<file path="src/rtl/id_ex_reg.sv">
// -----------------------------------------------------------------------------
// id_ex_reg
//
// ID/EX pipeline register for a classic five-stage MIPS-style pipeline. It
// carries the decoded instruction from the decode stage into execute, and
// honours the hazard unit's stall (hold) and flush (bubble) requests. It also
// counts the bubbles delivered to EX, saturating at 16'hFFFF.
//
// Per-edge priority: rst > flush > stall > load.
//
// Ports
//   clk            rising-edge clock
//   rst            synchronous, active-high reset; clears every output
//   stall          hold all EX-side state (including bubble_cnt)
//   flush          squash: ex_valid/ex_ctrl cleared, data fields held
//   id_valid       decode stage presents a real instruction
//   id_pc4         PC+4 of the decoded instruction
//   id_rd1/id_rd2  register-file read data (rs, rt)
//   id_imm         sign-extended immediate, passed bit-exact
//   id_rs/rt/rd    register specifiers
//   id_ctrl        packed control bundle
//                  {reg_write, mem_to_reg, mem_read, mem_write, branch,
//                   alu_src, reg_dst, alu_op[1:0]}
//   ex_*           registered copies of the id_* fields
//   ex_valid       EX holds a real instruction
//   bubble_cnt     number of bubbles delivered to EX (saturating)
// -----------------------------------------------------------------------------
module id_ex_reg #(
  parameter int DATA_W = 32,
  parameter int CTRL_W = 9
) (
  input  logic              clk,
  input  logic              rst,
  input  logic              stall,
  input  logic              flush,
  input  logic              id_valid,
  input  logic [DATA_W-1:0] id_pc4,
  input  logic [DATA_W-1:0] id_rd1,
  input  logic [DATA_W-1:0] id_rd2,
  input  logic [DATA_W-1:0] id_imm,
  input  logic [4:0]        id_rs,
  input  logic [4:0]        id_rt,
  input  logic [4:0]        id_rd,
  input  logic [CTRL_W-1:0] id_ctrl,
  output logic              ex_valid,
  output logic [DATA_W-1:0] ex_pc4,
  output logic [DATA_W-1:0] ex_rd1,
  output logic [DATA_W-1:0] ex_rd2,
  output logic [DATA_W-1:0] ex_imm,
  output logic [4:0]        ex_rs,
  output logic [4:0]        ex_rt,
  output logic [4:0]        ex_rd,
  output logic [CTRL_W-1:0] ex_ctrl,
  output logic [15:0]       bubble_cnt
);

  localparam logic [15:0] CNT_MAX = 16'hFFFF;

  // A bubble reaches EX on a flush edge, or on a load edge carrying no real
  // instruction. rst outranks both; stall only matters when flush is low.
  logic load_en;
  logic bubble_en;
  logic [15:0] bubble_cnt_inc;

  always_comb begin
    load_en        = !flush && !stall;
    bubble_en      = flush || (load_en && !id_valid);
    bubble_cnt_inc = (bubble_cnt == CNT_MAX) ? CNT_MAX : bubble_cnt + 16'd1;
  end

  // Valid and control: these are the fields a bubble must clear, so they are
  // kept apart from the datapath fields, which a flush leaves untouched.
  // NOTE: every flop here uses non-blocking assignment so all registers sample
  // pre-edge values; blocking assignments would let one stage's update leak
  // into another within the same edge.
  always_ff @(posedge clk) begin
    if (rst) begin
      ex_valid <= 1'b0;
      ex_ctrl  <= '0;
    end else if (flush) begin
      ex_valid <= 1'b0;
      ex_ctrl  <= '0;
    end else if (load_en) begin
      ex_valid <= id_valid;
      // An invalid slot must not assert write enables or memory strobes
      // downstream, so its control bundle is zeroed even though the data
      // fields are captured as presented.
      ex_ctrl  <= id_valid ? id_ctrl : '0;
    end
  end

  // Datapath and specifier fields: captured on load, held on stall and flush.
  always_ff @(posedge clk) begin
    if (rst) begin
      ex_pc4 <= '0;
      ex_rd1 <= '0;
      ex_rd2 <= '0;
      ex_imm <= '0;
      ex_rs  <= '0;
      ex_rt  <= '0;
      ex_rd  <= '0;
    end else if (load_en) begin
      ex_pc4 <= id_pc4;
      ex_rd1 <= id_rd1;
      ex_rd2 <= id_rd2;
      ex_imm <= id_imm;
      ex_rs  <= id_rs;
      ex_rt  <= id_rt;
      ex_rd  <= id_rd;
    end
  end

  // Saturating bubble counter; frozen on stall edges because bubble_en is low
  // whenever stall holds the register without a flush.
  always_ff @(posedge clk) begin
    if (rst) begin
      bubble_cnt <= '0;
    end else if (bubble_en) begin
      bubble_cnt <= bubble_cnt_inc;
    end
  end

endmodule

</file>
<file path="config.mk">
export PLATFORM = ihp-sg13g2
export DESIGN_NAME = id_ex_reg
export DESIGN_NICKNAME = d
export VERILOG_FILES = /design/src/rtl/id_ex_reg.sv
export SDC_FILE = /design/constraint.sdc
export NUM_CORES = 1
export LEC_CHECK = 0
export BUFFER_PORTS_ARGS = -buffer_cell sg13g2_buf_1
export CORE_MARGIN = 17
export CORE_UTILIZATION = 49
export CTS_CLUSTER_DIAMETER = 150
export DETAILED_ROUTE_END_ITERATION = 8
export HOLD_SLACK_MARGIN = 0.12
export PLACE_DENSITY = 0.88
export REMOVE_ABC_BUFFERS = 1
export SLEW_MARGIN = 20
export SYNTH_ARGS = -nofsm -noshare
export SYNTH_HDL_FRONTEND = slang
export SYNTH_SLANG_ARGS = --single-unit
</file>
<file path="constraint.sdc">
create_clock -name clk -period 1.4 [get_ports clk]
set_input_delay 0.28 -clock clk [delete_from_list [all_inputs] [get_ports clk]]
set_output_delay 0.28 -clock clk [all_outputs]
set_load 0.05 [all_outputs]
</file>
==> results of run 1 <==
-- final cells by class --
cell class	instances	area (sq um)	area share
timing repair buffer	584	5831	0.2726
multi-input combinational	545	4474	0.2092
tie	169	1227	0.05734
clock inverter	9	48.99	0.002290
clock buffer	49	1504	0.07031
inverter	5	27.22	0.001272
sequential	169	8279	0.3870
-- through the flow --
stage	hold WS (ps)	instances	util	setup TNS, ps
global placement	280.1	1318	0.6499	0
floorplan	332.7	888	-	-333560
finish	148.7	1530	0.8017	0
detailed placement	286.8	1320	0.6505	0
CTS	127.0	1530	0.8017	0
global route	139.3	1530	0.8017	0
-- registers in the layout, indices dropped and copies added (netlist names) --
register,count
bubble_cnt,16
ex_ctrl,9
ex_imm,32
ex_pc4,32
ex_rd,5
ex_rd1,32
ex_rd2,32
ex_rs,5
ex_rt,5
ex_valid,1
-- cell usage in the layout (no fill, tap or decap), types with 2 or more instances in the layout --
cell type,Yosys,layout
buf_8,0,41
nand2_1,302,302
buf_1,44,393
or2_1,3,3
nor2b_1,9,9
nand3_1,25,25
nand4_1,8,8
buf_16,0,16
tiehi,1,169
o21ai_1,13,13
dlygate4sd3_1,0,152
and2_1,2,2
buf_4,5,5
inv_1,5,14
nor2_1,7,7
and4_1,2,2
a21o_1,2,2
or4_1,7,7
dfrbpq_1,169,169
buf_2,11,26
a21oi_1,155,155
nor3_1,5,5
-- report_power, final --
group          switching, W  internal [W]  total [W]
Combinational      0.000793      0.000489    0.00128
Sequential        0.0000736       0.00677    0.00684
Clock               0.00169       0.00341    0.00510
Total               0.00255        0.0107     0.0132
-- cells by family (layout without fill, tap and decap cells) --
group | count (synthesis) | in the layout
AND/OR/NAND/NOR | 372 | 372
AO/OA/AOI/OAI | 172 | 172
flip-flops | 169 | 169
buffers and inverters | 65 | 647
other | 1 | 169
XOR/XNOR | 1 | 1
-- tightest hold or removal path, stage by stage --
cell and delay (ps):
buf_1 90, nand3_1 50, a21oi_1 50
-- final timing paths --
path | startpoint | to | cells after the start
worst max-delay path | bubble_cnt[5] | bubble_cnt[14] | 5
worst min-delay path | id_valid | ex_ctrl[1] | 3
worst max register to register | bubble_cnt[5] | bubble_cnt[14] | 5
worst min register to register | ex_ctrl[4] | ex_ctrl[4] | 2
-- layer usage --
metal,GRT usage,vias up,wire length [um]
Metal1,-,4031,-
Metal2,0.3906,4128,22900
Metal3,0.2034,584,17930
Metal4,0.02447,6,4324
Metal5,0,-,24
-- synthesized netlist by cell type --
cell type	number	area [sq um]
or2_1	3	27.22
or4_1	7	101.6
nor3_1	5	45.36
buf_4	5	72.58
and4_1	2	29.03
nor2_1	7	50.80
nand4_1	8	87.09
buf_2	11	99.79
nor4_1	1	10.89
a21o_1	2	25.40
a21oi_2	1	14.52
buf_1	44	319.3
xor2_1	1	14.52
nand2_1	302	2192
nor2_2	1	10.89
a21oi_1	155	1406
nand3_1	25	226.8
dfrbpq_1	169	8279
a221oi_1	1	14.52
tiehi	1	7.258
nor2b_1	9	81.65
inv_1	5	27.22
and2_1	2	18.14
o21ai_1	13	117.9
-- what timing repair did --
| item | in CTS | in global routing |
|---|---|---|
| setup endpoints to repair | 0 | 0 |
| endpoints found under the hold margin | 152 | 0 |
| hold buffers | 152 | 0 |
==> run metrics, run 1 <==
die extent in x 198.6 um; outcome finished, violations left; drt total wl 45,180 um; max-fanout violation count 1; CTS tree built; Netlist cell types 24; GP Congestion 0.5638; fin area 21,390 sq um; vias in the first global route 8,526; critical path launch point type register; WS Path Type register to register; n_diodes 0; Final min period 1225 ps; MaxCap Viol Count 0; number of synthesized register bits 169; Worst-Margin Slew 267.6 ps; largest net degree at the start of global routing 17; warning count from the yosys run 1; wire length per cell 29.53 um; total CTS buffers 49; n_taps 0; DRT iter0 DRCs 822; largest family of logic cells by synthesized area simple AND/OR/NAND/NOR gates; CTS resizes 0; Final Hold Vio Count 0; Fillers 923; die area 39,450 sq um; first-pass GRT wire length 66,220 um; Final Cycle Share 0.8750; post-route ant nets 0; Critical Path RT 1630 ps; DRC Markers 0; core area 26,680 sq um; Final HPWL DP 27,420 um; failing checks max-fanout violations; # Post-CTS Setup Buffers 0; clk buf depth 3; H-Tree Depth 5; Seq/Total Area, Yosys 0.6234; pwr/cell area 618.0 nW/um^2; vias after detailed routing 8,749; vias per cell 5.718; Max-Slew Margin vs Limit 0.8933; setup violators final 0; CP Capture Type register; Achievable Freq 816.4 MHz; Crit path arrival time 1460 ps; Starting Density 0.4977; die height 198.6 um; worst-skew pair later-pin latency 360 ps; CP max FO 7; xor and xnor area share after synthesis 0.001093; synth-to-layout area growth 61.09%; Final Max Tran Viols 0; Remaining Overflow, GRT 0; final setup skew 5.905 ps; Tightest Hold Check Type primary input to register; Syn Inst Count 780; cell family with most CP delay simple AND/OR/NAND/NOR gates; Leak 528.7 nW; Setup WS pre-CTS 49.33 ps; Worst-path clk slew 30 ps; GRT Overall Usage 0.1487; nets@finish 1,680; Synth Cell Area 13,280 sq um; io pins 326; worst-path cell chain nand4_1, buf_1, nor2_2, and4_1, a221oi_1; slowest CP cell nand4_1; Final Power 0.01322 W; post-placement cell area 17,360 sq um; Port Buf Inserts 325; Compound-Gate Fraction of Synth Area 0.1189; FP Rows 43; Synth Area per Inst 17.03 sq um; post-synthesis simple-gate area fraction 0.2170; clk sinks 169; Buf+Inv Stages, Crit Path 1; RSZ-0062 raised after global routing no; initial antenna violation count 0; crit-path max cell delay 280 ps; Pre-antenna DRT Iters 5; mux cell area share after synthesis 0; Root Driver buf_8; R2R setup slack 180 ps; worst setup margin 175.0 ps; share of post-route cells with drive strength above 1 0.05882; Worst VDD drop 10,880 uV
Power figures use the tool's default switching activity.
==> run 2, diff against run 1 <==
Settings changed: PLACE_DENSITY 0.88 to 0.81.
==> run 2 against run 1 <==
The flow still finishes with violations (max-fanout violations). Maximum frequency shrank 1.2%. Sequential cell count is the same. Largest power group unchanged. Power is essentially flat. Die area is the same.
==> run metrics, run 2 (same netlist as run 1, synthesis figures left out) <==
outcome finished, violations left; failing checks max-fanout violations; MaxCap Viol Count 0; most frequent CP cell buf_1; Max-Slew Margin vs Limit 0.8972; CTS tree built; Leak 534.2 nW; drt total wl 45,050 um; RSZ-0062 raised after global routing no; Root Driver buf_8; slowest CP cell buf_1; final setup skew 7.831 ps; R2R depth 5; clk buf depth 3; worst-path cell chain buf_1, buf_1; first-pass GRT wire length 66,080 um; final cell count without fillers 1,532; DRT iter0 DRCs 711; initial antenna violation count 0; highest-count cells in the layout ignoring fill and taps buf_1, nand2_1, dfrbpq_1, tiehi, a21oi_1; vias after detailed routing 8,806; Buf+Inv Stages, Crit Path 2; Critical Path RT 1120 ps; GRT Overall Usage 0.1482; Worst-path clk slew 30 ps; most common cell after layout, fill and taps aside buf_1; die area 39,450 sq um; max-fanout violation count 1; CTS resizes 0; CP max FO 8; R2R setup slack 210 ps; die extent in x 198.6 um; Setup WS pre-CTS 46.43 ps; n_taps 0; cell family with most CP delay buffers and inverters; clk sinks 169; Metal3 wire len 17,930 um; Starting Density 0.4977; post-route ant nets 0; synth-to-layout area growth 60.42%; pwr/cell area 620.4 nW/um^2; WS Path Type register to primary output; critical path launch point type register; DRC Markers 0; Worst-Margin Slew 257.7 ps; Worst Hold End ex_ctrl[3]; H-Tree Depth 5; Final Cycle Share 0.8857; Achievable Freq 806.4 MHz; wire length per cell 29.41 um; FP Rows 43; Tightest Hold Check Type primary input to register; r2r startpoint bubble_cnt[10]; worst hold start id_valid; io pins 326; placed insts 1,322; Min-Delay Path Depth 3; setup violators final 0; nets@finish 1,682; worst setup margin 160.0 ps; Final TNS setup 0 ps; CP Capture Type primary output; Crit path arrival time 960 ps; Final Hold Vio Count 0; total CTS buffers 49; post-placement cell area 17,270 sq um; routed wl Metal4 4702 um; vias in the first global route 8,629; fin area 21,300 sq um; Final min period 1240 ps; n_diodes 0; Final HPWL DP 27,630 um; Pre-antenna DRT Iters 5; Final Max Tran Viols 0; GP Congestion 0.5544; worst-skew pair later-pin latency 370 ps; post-layout util 0.7984; Remaining Overflow, GRT 0; Port Buf Inserts 325; largest net degree at the start of global routing 17; die height 198.6 um; Reg2Reg Capture Point bubble_cnt[2]; crit-path max cell delay 260 ps; share of post-route cells with drive strength above 1 0.04830; Worst VDD drop 6905 uV; core area 26,680 sq um; vias per cell 5.748; DRT Metal2 WL 22,380 um
run 2: cell count changes in the layout (fill, tap and decap cells not counted):
| cell | change |
|---|---|
| buf_1 | +18 |
| buf_2 | -9 |
| buf_8 | -4 |
| buf_4 | -3 |
run 2: layout make-up:
class	instances	area, sq um
Sequential cell	169	8279
Timing Repair Buffer	586	5743
Fill cell	911	5380
Multi-Input combinational cell	545	4474
Clock buffer	49	1504
Tie cell	169	1227
Clock inverter	9	48.99
Inverter	5	27.22
run 2: worst max path at each step:
stage                     slack (ps)            end  cells after the start          start
final                            160  bubble_cnt[4]                      2  bubble_cnt[4]
after CTS                        150  bubble_cnt[4]                      2  bubble_cnt[4]
after global placement           170     ex_imm[21]                      7          flush
after global routing              80  bubble_cnt[4]                      2  bubble_cnt[4]
after floorplan                -2250     ex_ctrl[0]                      3          flush
after detailed placement          50     ex_imm[20]                      8          flush
run 2: tightest hold or removal path, delay by kind of cell:
kind,cells,cell delay [ps]
buffers and inverters,1,90
AOI/OAI and AO/OA,1,60
and+or+nand+nor,1,50
run 2: per-stage QoR:
stage | hold WS [ps] | power (W)
3_3_place_gp | 279.8 | 0.007787
5_1_grt | 158.0 | 0.01352
6_report | 156.9 | 0.01322
2_1_floorplan | 332.7 | 0.007433
4_1_cts | 140.6 | 0.01303
3_5_place_dp | 286.2 | 0.007808
run 2: routing by layer:
metal / global-route usage / part of all wire / up-vias
Metal1: - / - / 4039
Metal2: 0.3873 / 0.50 / 4176
Metal3: 0.2058 / 0.40 / 582
Metal4: 0.02245 / 0.10 / 9
Metal5: 0 / 0.00082 / -
run 2: report_power, final:
group,internal (W),switching [W]
clock network,0.00341,0.00170
registers,0.00677,0.0000755
logic,0.000475,0.000791
total,0.0107,0.00256
run 2: repair_timing:
| item | CTS | global route |
|---|---|---|
| setup buffers | 0 | 0 |
| endpoints found under the hold margin | 152 | 0 |
| hold buffers | 152 | 0 |
==> run 3, diff against run 2 <==
Settings changed: CORE_MARGIN 17 to not set, MAX_ROUTING_LAYER set to Metal4, RECOVER_POWER set to 100.
==> run 3 against run 2 <==
The run still ends with max-fanout violations unresolved. Global-route usage increased by 4.9 points. Die area increased by 1.0%. Combinational power decreased by 3%. Clock skew decreased by 2.0 ps. Sequential power about the same. Worst setup slack got worse by 6.3 ps. Routed wire length decreased by 3.0%. Hold slack got worse by 37 ps.
==> run metrics, run 3 (same netlist as run 1, synthesis figures left out) <==
worst-skew pair later-pin latency 370 ps; Final HPWL DP 27,710 um; die height 199.6 um; Port Buf Inserts 325; CP max FO 8; crit-path max cell delay 250 ps; MaxCap Viol Count 0; Fillers 977; vias per cell 5.656; worst-path cell chain buf_1, buf_1; Remaining Overflow, GRT 0; CP Capture Type primary output; die area 39,850 sq um; FP Rows 43; total CTS buffers 49; GP Congestion 0.6849; CTS resizes 0; cell family with most CP delay buffers and inverters; vias in the first global route 8,418; clk buf depth 3; Final Power 0.01313 W; n_diodes 0; DRT iter0 DRCs 643; Worst-path clk slew 30 ps; first-pass GRT wire length 64,580 um; nets@finish 1,672; Final Cycle Share 0.8903; multi-input logic area 4469 sq um; drt total wl 43,700 um; R2R setup slack 200 ps; CTS tree built; Root Driver buf_8; most common cell after layout, fill and taps aside buf_1; largest net degree at the start of global routing 17; final setup skew 5.854 ps; critical path launch point type register; Starting Density 0.4977; Critical Path RT 1120 ps; max-fanout violation count 1; synth-to-layout area growth 59.02%; WHS 120.0 ps; die extent in x 199.6 um; GRT Overall Usage 0.1974; share of post-route cells with drive strength above 1 0.03745; Leak 529.7 nW; most frequent CP cell buf_1; RSZ-0062 raised after global routing no; DRC Markers 0; WS Path Type register to primary output; outcome finished, violations left; Setup WS pre-CTS 137.3 ps; io pins 326; post-route ant nets 0; Worst-Margin Slew 264.6 ps; pwr/cell area 621.7 nW/um^2; H-Tree Depth 5; wire length per cell 28.71 um; setup violators final 0; Buf+Inv Stages, Crit Path 2; Crit path arrival time 970 ps; clk sinks 169; vias after detailed routing 8,609; Final Hold Vio Count 0; Worst VDD drop 14,340 uV; Pre-antenna DRT Iters 5; failing checks max-fanout violations; Achievable Freq 802.3 MHz; post-layout util 0.7914; n_taps 0; core area 26,680 sq um; Register Area 8279 sq um; Final Max Tran Viols 0; highest-count cells in the layout ignoring fill and taps buf_1, nand2_1, dfrbpq_1, tiehi, a21oi_1; worst setup margin 153.6 ps; initial antenna violation count 0; Tightest Hold Check Type primary input to register; Max-Slew Margin vs Limit 0.8945; slowest CP cell buf_1; Final min period 1246 ps
[run 3: cell types whose count changed in the layout (fill, tap and decap cells not counted)]
| cell | before | now |
|---|---|---|
| buf_1 | 411 | 418 |
| buf_8 | 37 | 33 |
| a21oi_1 | 155 | 156 |
| dlygate4sd3_1 | 152 | 151 |
| a21oi_2 | 1 | 0 |
| buf_2 | 17 | 7 |
| buf_4 | 2 | 0 |
[run 3: layout make-up]
cell class,count,area share
flip-flops and latches,169,0.3920
tie cells,169,0.05808
repair buffers,576,0.2634
multi-input cells,545,0.2116
clock inverters,9,0.002320
inverters,5,0.001289
clock buffers,49,0.07123
[run 3: repair_timing]
item                      in CTS  in global routing
hold buffers                 151                  0
hold endpoints to repair     151                  0
setup buffers                  0                  0
[run 3: report_power, final]
part | internal [W] | switching (W)
sequential | 0.00677 | 0.0000721
combinational | 0.000456 | 0.000779
clock | 0.00341 | 0.00164
total | 0.0106 | 0.00250
[run 3: through the flow]
| step | std cells | area, sq um | TNS, ps |
|---|---|---|---|
| after floorplan | 888 | 14010 | -333560 |
| after global placement | 1313 | 17210 | 0 |
| after detailed placement | 1313 | 17210 | 0 |
| after CTS | 1522 | 21230 | 0 |
| after global routing | 1522 | 21120 | 0 |
| final | 1522 | 21120 | 0 |
[run 3: metal layers]
layer   wire, um  track usage  up-vias
Metal1         -            -     4017
Metal2     22730       0.3788     4085
Metal3     17830       0.2012      507
Metal5         0            -        -
Metal4      3139      0.01102        0
[run 3: final timing paths]
kind / start / endpoint / depth (start not counted)
min: id_rt[3] / ex_rt[3] / 3
min reg2reg: ex_ctrl[6] / ex_ctrl[6] / 2
max: bubble_cnt[4] / bubble_cnt[4] / 2
max reg2reg: bubble_cnt[6] / bubble_cnt[14] / 5
[run 3: worst min-delay path, cell delays in order]
cell and delay, ps:
buf_1 60, nand2_1 50, a21oi_1 60
